===== config.mk =====
export PLATFORM = asap7
export DESIGN_NAME = io_batch_controller
export DESIGN_NICKNAME = d
export VERILOG_FILES = /design/src/rtl/io_batch_controller.sv
export SDC_FILE = /design/constraint.sdc
export NUM_CORES = 1
export LEC_CHECK = 0
export BUFFER_PORTS_ARGS = -buffer_cell BUFx2_ASAP7_75t_R
export CAP_MARGIN = 20
export CORE_MARGIN = 0.75
export CORE_UTILIZATION = 52
export CORNER = TC
export CTS_BUF_LIST = BUFx16f_ASAP7_75t_R
export DETAILED_ROUTE_END_ITERATION = 8
export GPL_TIMING_DRIVEN = 1
export PLACE_DENSITY = 0.83
export SYNTH_ARGS = -nofsm -noshare
export SYNTH_HDL_FRONTEND = slang
export SYNTH_SLANG_ARGS = --single-unit

===== constraint.sdc =====
# times in ps, capacitances in fF
create_clock -name clk -period 260 [get_ports clk]
set_input_delay 39 -clock clk [delete_from_list [all_inputs] [get_ports clk]]
set_output_delay 39 -clock clk [all_outputs]
set_load 0.5 [all_outputs]

===== src/rtl/io_batch_controller.sv =====
// Batch sequencer for DMA load, CNN compute and interrupt-driven IO transfers.
// Optional DMA watchdog enabled by defining IO_DMA_TIMEOUT_EN.
module io_batch_controller #(
    parameter  int NUM_IMG = 4,
    parameter  int TIMEOUT = 255,
    parameter  int CNT_W   = 8,
    localparam int IDX_W   = $clog2(NUM_IMG)
) (
    input  logic             clk,
    input  logic             rst_n,
    input  logic             load,
    input  logic             interrupt,
    input  logic             cnn_img,
    input  logic             dma_done,
    input  logic             abort,
    output logic             io_interface_en,
    output logic             decompressor_en,
    output logic             dma_enable,
    output logic             cnn_enable,
    output logic             done,
    output logic             dma_err,
    output logic [IDX_W-1:0] img_idx
);

    localparam logic [IDX_W-1:0] LAST_IDX = IDX_W'(NUM_IMG - 1);

    typedef enum logic [2:0] {
        ST_IDLE = 3'd0,
        ST_DMA  = 3'd1,
        ST_RUN  = 3'd2,
        ST_INT  = 3'd3,
        ST_DONE = 3'd4
    } state_t;

    state_t           state_r;
    state_t           nxt_state_s;
    logic [IDX_W-1:0] img_idx_r;
    logic [IDX_W-1:0] nxt_idx_s;
    logic             load_q_r;
    logic             res_seen_r;
    logic             load_rise_s;
    logic             timeout_s;
    logic             err_s;
    logic             io_en_r;
    logic             dec_en_r;
    logic             dma_en_r;
    logic             cnn_en_r;
    logic             done_r;
    logic             err_r;

    // Elaboration-time sanity check of the configuration.
    if (NUM_IMG < 2 || TIMEOUT < 1 || TIMEOUT > (2 ** CNT_W) - 1) begin : g_bad_cfg
        $error("io_batch_controller: illegal NUM_IMG/TIMEOUT/CNT_W combination");
    end

    assign load_rise_s = load & ~load_q_r;

`ifdef IO_DMA_TIMEOUT_EN
    logic [CNT_W-1:0] wdog_r;

    // The cycle that would bring the count to TIMEOUT is the last DMA cycle.
    assign timeout_s = (wdog_r == CNT_W'(TIMEOUT - 1));

    // Watchdog: counts consecutive DMA cycles, zero on entry and outside DMA.
    always_ff @(posedge clk or negedge rst_n) begin
        if (!rst_n) begin
            wdog_r <= '0;
        end else if (state_r == ST_DMA && nxt_state_s == ST_DMA) begin
            wdog_r <= wdog_r + CNT_W'(1);
        end else begin
            wdog_r <= '0;
        end
    end
`else
    assign timeout_s = 1'b0;
`endif

    // Next-state and next-index decode; abort overrides every transition.
    always_comb begin
        nxt_state_s = state_r;
        nxt_idx_s   = img_idx_r;
        err_s       = 1'b0;
        if (abort) begin
            nxt_state_s = ST_IDLE;
            nxt_idx_s   = '0;
        end else begin
            case (state_r)
                ST_IDLE: begin
                    if (load_rise_s) begin
                        nxt_state_s = ST_DMA;
                        nxt_idx_s   = '0;
                    end else begin
                        nxt_state_s = ST_IDLE;
                    end
                end
                ST_DMA: begin
                    // dma_done beats a coincident watchdog expiry
                    if (dma_done) begin
                        nxt_state_s = ST_RUN;
                    end else if (timeout_s) begin
                        nxt_state_s = ST_IDLE;
                        err_s       = 1'b1;
                    end else begin
                        nxt_state_s = ST_DMA;
                    end
                end
                ST_RUN: begin
                    if (interrupt) begin
                        nxt_state_s = ST_INT;
                    end else begin
                        nxt_state_s = ST_RUN;
                    end
                end
                ST_INT: begin
                    if (interrupt) begin
                        nxt_state_s = ST_INT;
                    end else if (!res_seen_r) begin
                        nxt_state_s = ST_RUN;
                    end else if (img_idx_r == LAST_IDX) begin
                        nxt_state_s = ST_DONE;
                    end else begin
                        nxt_state_s = ST_RUN;
                        nxt_idx_s   = img_idx_r + IDX_W'(1);
                    end
                end
                ST_DONE: begin
                    nxt_state_s = ST_IDLE;
                end
                default: begin
                    nxt_state_s = ST_IDLE;
                    nxt_idx_s   = '0;
                end
            endcase
        end
    end

    // State register with outputs decoded from the next state.
    always_ff @(posedge clk or negedge rst_n) begin
        if (!rst_n) begin
            state_r    <= ST_IDLE;
            img_idx_r  <= '0;
            load_q_r   <= 1'b0;
            res_seen_r <= 1'b0;
            io_en_r    <= 1'b0;
            dec_en_r   <= 1'b0;
            dma_en_r   <= 1'b0;
            cnn_en_r   <= 1'b0;
            done_r     <= 1'b0;
            err_r      <= 1'b0;
        end else begin
            state_r   <= nxt_state_s;
            img_idx_r <= nxt_idx_s;
            load_q_r  <= load;
            dma_en_r  <= (nxt_state_s == ST_DMA);
            cnn_en_r  <= (nxt_state_s == ST_RUN);
            done_r    <= (nxt_state_s == ST_DONE);
            err_r     <= err_s;
            dec_en_r  <= (nxt_state_s == ST_INT) & load & cnn_img;
            io_en_r   <= (nxt_state_s == ST_INT) & ~load & cnn_img;
            // res_seen tracks io_interface_en within one INT window
            if (nxt_state_s == ST_INT) begin
                res_seen_r <= res_seen_r | (~load & cnn_img);
            end else begin
                res_seen_r <= 1'b0;
            end
        end
    end

    assign io_interface_en = io_en_r;
    assign decompressor_en = dec_en_r;
    assign dma_enable      = dma_en_r;
    assign cnn_enable      = cnn_en_r;
    assign done            = done_r;
    assign dma_err         = err_r;
    assign img_idx         = img_idx_r;

endmodule


### Word-level counts from Yosys, hierarchy flattened

Index checks and enable logic that the tools add are counted.
W data, S select, Z words.

* add/subtract/negate cells: 1
* equal/unequal tests: 14
* multiplexer cells: 15
* bitwise gates (word level): 9
* reductions and logical operators: 3

Operators by type and width (number)
* $eq A3 B2 Y1 const B: 4
* $mux W2: 6
* $mux W3: 4
* $ne A3 B3 Y1 const B: 4
* $pmux W3 S4: 1
* $and A1 B1 Y1: 6
* $eq A3 B1 Y1 const B: 2
* $eq A3 B3 Y1 const B: 2
* $pmux W2 S3: 1
* $reduce_and A5 Y1: 1
* $logic_not A3 Y1: 1
* $mux W1: 3
* $reduce_or A3 Y1: 1
* $add A2 B1 Y2 const B: 1
* $eq A2 B2 Y1 const B: 1
* $ne A2 B1 Y1 const B: 1
* $not A1 Y1: 2
* $or A1 B1 Y1: 1

* register bits after elaboration: 12
* input bits: 7
* output and inout bits: 8
* logic and storage cells: 51

### Logic depth before layout (Yosys ltp)

Gate-level depths: netlist (run 1).

* depth in word-level cells: 9
* depth in mapped cells: 6
* gate-level depth less buffers: 4

### Least setup slack after synthesis (run 1)

Ideal clock, no wire load.

* path type: register to register
* start point: register state_r[1]
* end point: register img_idx_r[1] (netlist: img_idx[1])
* setup time: 27.4 ps
* data arrival time: 214.0 ps
* data required time: 232.6 ps
* slack: 18.6 ps
* stages on the path, launching flop included: 6
* buffers on the path: 1
* clock period less this slack: 241.4 ps
* cell sequence: DFFASRHQNx1 -> BUFx6f -> OR4x1 -> OA211x2 -> OR4x1 -> NAND3x1

* cells in the longest elaborated chain, start to end: 4
* elaborated cells between the ends (all ways): 14
* those cells by class: eq/ne: 9; mux: 2; reduce/logical: 3

RTL lines
* from (decl): line 35 `state_t state_r;`
* from (signal assigned): line 151 `state_r <= nxt_state_s;`
* $eq A3 B2 Y1, or another cell as far along: line 87 `case (state_r)`
* $reduce_or A3 Y1 (no line)
* $ne A2 B1 Y1 (no line) / $pmux W2 S3 (equally long branches)
* $reduce_and A5 Y1 (no line) / $mux W2 (equally long branches)
* to (signal assigned): line 152 `img_idx_r <= nxt_idx_s;`
* to (decl): line 37 `logic [IDX_W-1:0] img_idx_r;`

Parallel ways exist; a longest one is shown, timed or not.
A chain may end at the register's enable or synchronous reset.

### Worst setup path in the final report (run 1)

* start point: register state_r[0]
* end point: register dec_en_r (netlist: decompressor_en)

* cells in the longest elaborated chain, start to end: 6
* elaborated cells between the ends (all ways): 9
* those cells by class: eq/ne: 4; mux: 2; bitwise: 2; reduce/logical: 1

RTL lines
* $eq A3 B2 Y1, or another cell as far along: line 87
* $pmux W3 S4 (*): line 87
* $mux W3 (*): line 83 `if (abort) begin`
* $eq A3 B2 Y1 (*): line 158 `dec_en_r <= (nxt_state_s == ST_INT) & load & cnn_img;`
* $and A1 B1 Y1 (*) (2 in series): line 158
* to (signal assigned): line 158
* to (decl): line 45 `logic dec_en_r;`

Mark *: on every way between the ends. The rest lies on a longest branch, timed or not.

==> results of run 1 <==
==> worst paths after layout <==
kind                                 start         endpoint  slack [ps]  cells after the start
worst min register to register    load_q_r       img_idx[0]          84                      3
min in group clk                      load         load_q_r          14                      1
worst max-delay path            state_r[0]  decompressor_en          13                      5
worst min-delay path                 rst_n       dma_enable           7                      1
max in group asynchronous            rst_n       res_seen_r         242                      1
worst max register to register  state_r[0]  decompressor_en          13                      5
==> state kept, by name, indices dropped and copies added, names as in the netlist <==
register / cells
cnn_enable: 1
res_seen_r: 1
io_interface_en: 1
load_q_r: 1
dma_enable: 1
img_idx: 2
decompressor_en: 1
state_r: 3
==> power by group through the flow <==
| stage | registers, mW | clock network, mW | logic (mW) |
|---|---|---|---|
| floorplan | 0.0326 | 0 | 0.0127 |
| global placement | 0.0333 | 0 | 0.0145 |
| detailed placement | 0.0334 | 0 | 0.0146 |
| CTS | 0.0330 | 0.105 | 0.0146 |
| global route | 0.0331 | 0.108 | 0.0158 |
| finish | 0.0329 | 0.104 | 0.0147 |
==> metrics by stage <==
step / hold WS, ps / cell area [µm²] / utilization, % / setup WS, ps
floorplan: 17.8 / 9.48 / - / 18.6
global placement: 43.0 / 10.9 / 64.8 / 16.2
detailed placement: 43.2 / 10.9 / 64.8 / 13.1
CTS: 7.28 / 11.9 / 70.8 / 12.8
global route: 7.73 / 11.9 / 70.8 / 4.15
finish: 6.73 / 11.9 / 70.8 / 13.1
==> metal layers <==
metal / global-route usage [%] / share of wire, % / up-vias / wire length (µm)
M1: - / - / 243 / -
M2: 14.3 / 32 / 333 / 49
M3: 15.4 / 50 / 41 / 76
M4: 2.18 / 9.9 / 18 / 15
M5: 4.68 / 6.6 / 0 / 10
M6: 0 / 0 / 0 / 0
M7: 0 / 0 / - / 0
==> area by class of cell <==
type	instances	area (µm²)	area share, %
tie cells	12	0.525	4.40
multi-input cells	35	3.75	31.4
inverters	11	0.481	4.03
flip-flops and latches	11	4.17	35.0
repair buffers	15	1.12	9.41
clock buffers	3	0.962	8.07
well taps	30	0.875	7.33
clock inverters	1	0.0437	0.367
==> cells by family (layout without fill, tap and decap cells) <==
family	after synthesis	in the layout	synth area share [%]
buf+inv	16	30	11.5
compound gates	13	13	16.0
flops	11	11	46.1
simple gates	22	22	25.5
other cells	2	12	0.968
==> worst register-to-register path: cells and delay by family (launching register included) <==
kind            cells  stage delay (ps)
flops               1               77
compound gates      2               65
simple gates        2               56
buf+inv             1               31
==> layout by cell type (no fill, tap or decap), drive strengths merged <==
cell type and instances:
AND2 3, AND3 2, AO21 1, AOI21 1, BUF 18, DFFASRHQN 11
INV 12, NAND2 2, NAND3 2, NOR2 5, NOR3 1, OA21 3
OA211 4, OAI21 4, OR2 1, OR3 1, OR4 5, TIEHI 11
TIELO 1
==> synth_stat cells, types with 2 or more instances <==
| cell | count |
|---|---|
| BUFx2 | 2 |
| OA21x2 | 3 |
| NOR2x1 | 5 |
| AND2x2 | 2 |
| INVx1 | 11 |
| OR4x1 | 4 |
| OA211x2 | 4 |
| NAND2x1 | 2 |
| OAI21x1 | 4 |
| NAND3x1 | 2 |
| BUFx6f | 2 |
| DFFASRHQNx1 | 11 |
==> flow_summary.yaml, run 1 <==
synth:
  ys.flop_type: "DFFASRHQNx1"
  synth_top_area_share_pct: 46.1
  ys_types: 24
  yosysTopAreaCell: "DFFASRHQNx1"
  syn_area_um2: 9.04
  ys_seq_elements: 11
  avgSynthCellArea_um2: 0.141
  syn_inst: 64
  synthTopCellsByArea: "DFFASRHQNx1, INVx1, OA211x2"
  ys_warn_count: 1
  synth.yosys.seq_area_share_pct: 46.1
  async_reset_ff_share_pct: 100
floorplanning:
  die_area_um2: 32.1
  fp-row-count: 15
  die_w_um: 5.67
  die_h_um: 5.67
  core_um2: 16.8
  initial_core_util_pct: 53.7
  ios: 15
clock_tree:
  cts.sinks: 11
  cts_setup_buffers: 0
  cts_hold_buf: 0
  h-tree-depth: 1
  clock-root-buffer: "BUFx16f"
  cts_tree: "done"
  cts_buffers: 3
  clk_path_buf_depth: 2
  insertion_delay_ps: 35
  post_cts_resized: 0
  clk_pin_slew_worst_paths_ps: 8
critical_path:
  cp.required_ps: 277
  cpMostUsedCell: "OA211x2"
  cpPeakStageDelay_ps: 77
  crit_family: "flip-flops"
  cp-end-kind: "flip-flop"
  path_class: "reg2reg"
  cp_cell_sequence: "BUFx3 -> AND3x1 -> OA211x2 -> OA211x2 -> AND3x2"
  path_buf_inv: 1
  cp_max_fo: 6
  startpoint_type: "flip-flop"
  crit_arrival_ps: 264
  cp_slowest_cell: "DFFASRHQNx1"
timing:
  hold_viol_final: 0
  fin_crit_ps: 247
  min_period_over_period_pct: 95.0
  fmax_ghz: 4.05
  maxSlewViolCount: 0
  setup_tns_ps: 0
  tightestPinTransition_ps: 59.7
  setup_violations: 0
  rsz0062_at_grt: "false"
  fin_skew_ps: 1.31
  relSlewSlack_pct: 81.3
pwr:
  power.density_nw_per_um2: 12700
  sequentialPowerShare_pct: 21.7
  p_leak_nw: 8.86
  p_comb_share_pct: 9.7
  p_int_mw: 0.118
  switchingPower_mw: 0.0338
  p_clk_share_pct: 68.6
  p_sw_share_pct: 22.3
  vdd_drop_max_uv: 5010
  power_mw: 0.152
grt:
  grt_overflow: 0
  grt_pass1_vias: 648
  grt_pass1_wl_um: 265
  grt_max_degree: 12
  grt_util_all_layers_pct: 7.44
route:
  drtIter0Drc: 0
  ant_nets: 0
  routed_via_density: 5.38
  post_drt_wl_per_cell_um: 1.28
  post-route-drc-count: 0
  wirelength_um: 151
  dr.pass1.iters: 1
  vias: 635
place:
  dp_cells: 114
  portBuffers: 13
  hpwl_um: 114
  gp_congestion: 0.506
final_layout:
  num_antenna_cells: 0
  num-nets-final: 96
  fin_cells: 118
  fill_cells: 83
  area_delta_synth_final_pct: 31.9
  drive_gt1_share_pct: 35.2
hold_path:
  hold_path_class: "in2async"
run_status:
  status: "complete, no violations"
run:
  cap_violations: 0
No activity file was read; power rests on OpenSTA's default activity.
==> inputs of run 2 (changes only) <==
PLACE_DENSITY = 0.77   (was 0.83)
SLEW_MARGIN = 20   (was not set)
==> flow_summary.yaml, run 2 (synthesis gave the netlist of run 1 again) <==
timing:
  min_period_over_period_pct: 94.9
  rsz0062_at_grt: "false"
  setup_violations: 0
  fin_skew_ps: 1.16
  fin_ws_ps: 13.2
  hold_viol_final: 0
  fmax_ghz: 4.05
  maxSlewViolCount: 0
  setup_tns_ps: 0
  relSlewSlack_pct: 82.1
  tightestPinTransition_ps: 57.2
  fin_crit_ps: 247
  fin_hold_ws_ps: 6.77
clock_tree:
  cts_buffers: 3
  post_cts_resized: 0
  cts_tree: "done"
  clk_path_buf_depth: 2
  h-tree-depth: 1
  clock-root-buffer: "BUFx16f"
  cts_hold_buf: 0
  cts_setup_buffers: 0
  clk_pin_slew_worst_paths_ps: 8
  cts.sinks: 11
  insertion_delay_ps: 35
floorplanning:
  fp-row-count: 15
  core_um2: 16.8
  die_area_um2: 32.1
  die_w_um: 5.67
  initial_core_util_pct: 53.7
  die_h_um: 5.67
  ios: 15
final_layout:
  drive_gt1_share_pct: 35.2
  fin_cells: 118
  layout_commonest_cell: "BUFx2"
  top_register: "state_r"
  largest_reg_flops: 3
  num-nets-final: 96
  design_area_um2: 11.9
  final_cell_mix: "BUFx2, INVx1, DFFASRHQNx1, TIEHIx1, NOR2x1"
  final_core_util_pct: 70.8
  fill_cells: 80
  area_delta_synth_final_pct: 31.9
  num_antenna_cells: 0
run_status:
  status: "complete, no violations"
pwr:
  vdd_drop_max_uv: 4600
  p_leak_nw: 8.86
  power.density_nw_per_um2: 12700
  power_mw: 0.152
critical_path:
  cp_cell_sequence: "BUFx3 -> AND3x1 -> OA211x2 -> OA211x2 -> AND3x2"
  cpMostUsedCell: "OA211x2"
  startpoint_type: "flip-flop"
  cp.required_ps: 277
  path_buf_inv: 1
  crit_arrival_ps: 263
  cp_max_fo: 6
  cpPeakStageDelay_ps: 75
  path_class: "reg2reg"
  cp-end-kind: "flip-flop"
  crit_family: "flip-flops"
  cp_slowest_cell: "DFFASRHQNx1"
route:
  wl_m4_um: 15
  vias: 638
  drtIter0Drc: 3
  wirelength_um: 151
  dr.pass1.iters: 2
  post-route-drc-count: 0
  m3WireLength_um: 74
  routed_via_density: 5.41
  ant_nets: 0
  post_drt_wl_per_cell_um: 1.28
  top_layer_used: "M5"
  wl_m2_um: 52
hold_path:
  hold_path_class: "in2async"
place:
  dp_cells: 114
  portBuffers: 13
  hpwl_um: 107
  gp_congestion: 0.489
  dpl_worst_slack_ps: 15.6
  dpl-instance-area_um2: 10.9
grt:
  grt_pass1_vias: 610
  grt_max_degree: 12
  grt_pass1_wl_um: 252
  grt_util_all_layers_pct: 7.36
  grt_overflow: 0
run:
  cap_violations: 0
## run 2: report_power, final
group	internal, mW	switching (mW)	total, mW
clock	0.0802	0.0238	0.104
combinational	0.00608	0.00872	0.0148
sequential	0.0316	0.00135	0.0329
## run 2: final timing paths
check                             endpoint  slack, ps  startpoint  cells past startpoint
max                        decompressor_en         13  state_r[0]                      5
min in group clk                  load_q_r         14        load                      1
max in group asynchronous       state_r[2]        242       rst_n                      1
min                        decompressor_en          7       rst_n                      1
min reg2reg                     res_seen_r         81  res_seen_r                      2
max reg2reg                decompressor_en         13  state_r[0]                      5
## run 2: per-layer routing
metal / GRT usage, % / vias to the layer above
M6: 0 / 0
M2: 14.7 / 348
M1: - / 242
M4: 2.33 / 11
M5: 5.44 / 0
M3: 14.1 / 37
M7: 0 / -
## run 2: layout make-up
type | instances | area (µm²) | share of cell area [%]
clock buffers | 3 | 0.962 | 8.07
clock inverters | 1 | 0.0437 | 0.367
inverters | 11 | 0.481 | 4.03
multi-input cells | 35 | 3.75 | 31.4
flip-flops and latches | 11 | 4.17 | 35.0
well taps | 30 | 0.875 | 7.33
tie cells | 12 | 0.525 | 4.40
repair buffers | 15 | 1.12 | 9.41
## run 2: worst register-to-register path, stage delays in order, from the launching register on
cell	delay (ps)
DFFASRHQNx1	75
BUFx3	32
AND3x1	28
OA211x2	32
OA211x2	33
AND3x2	29
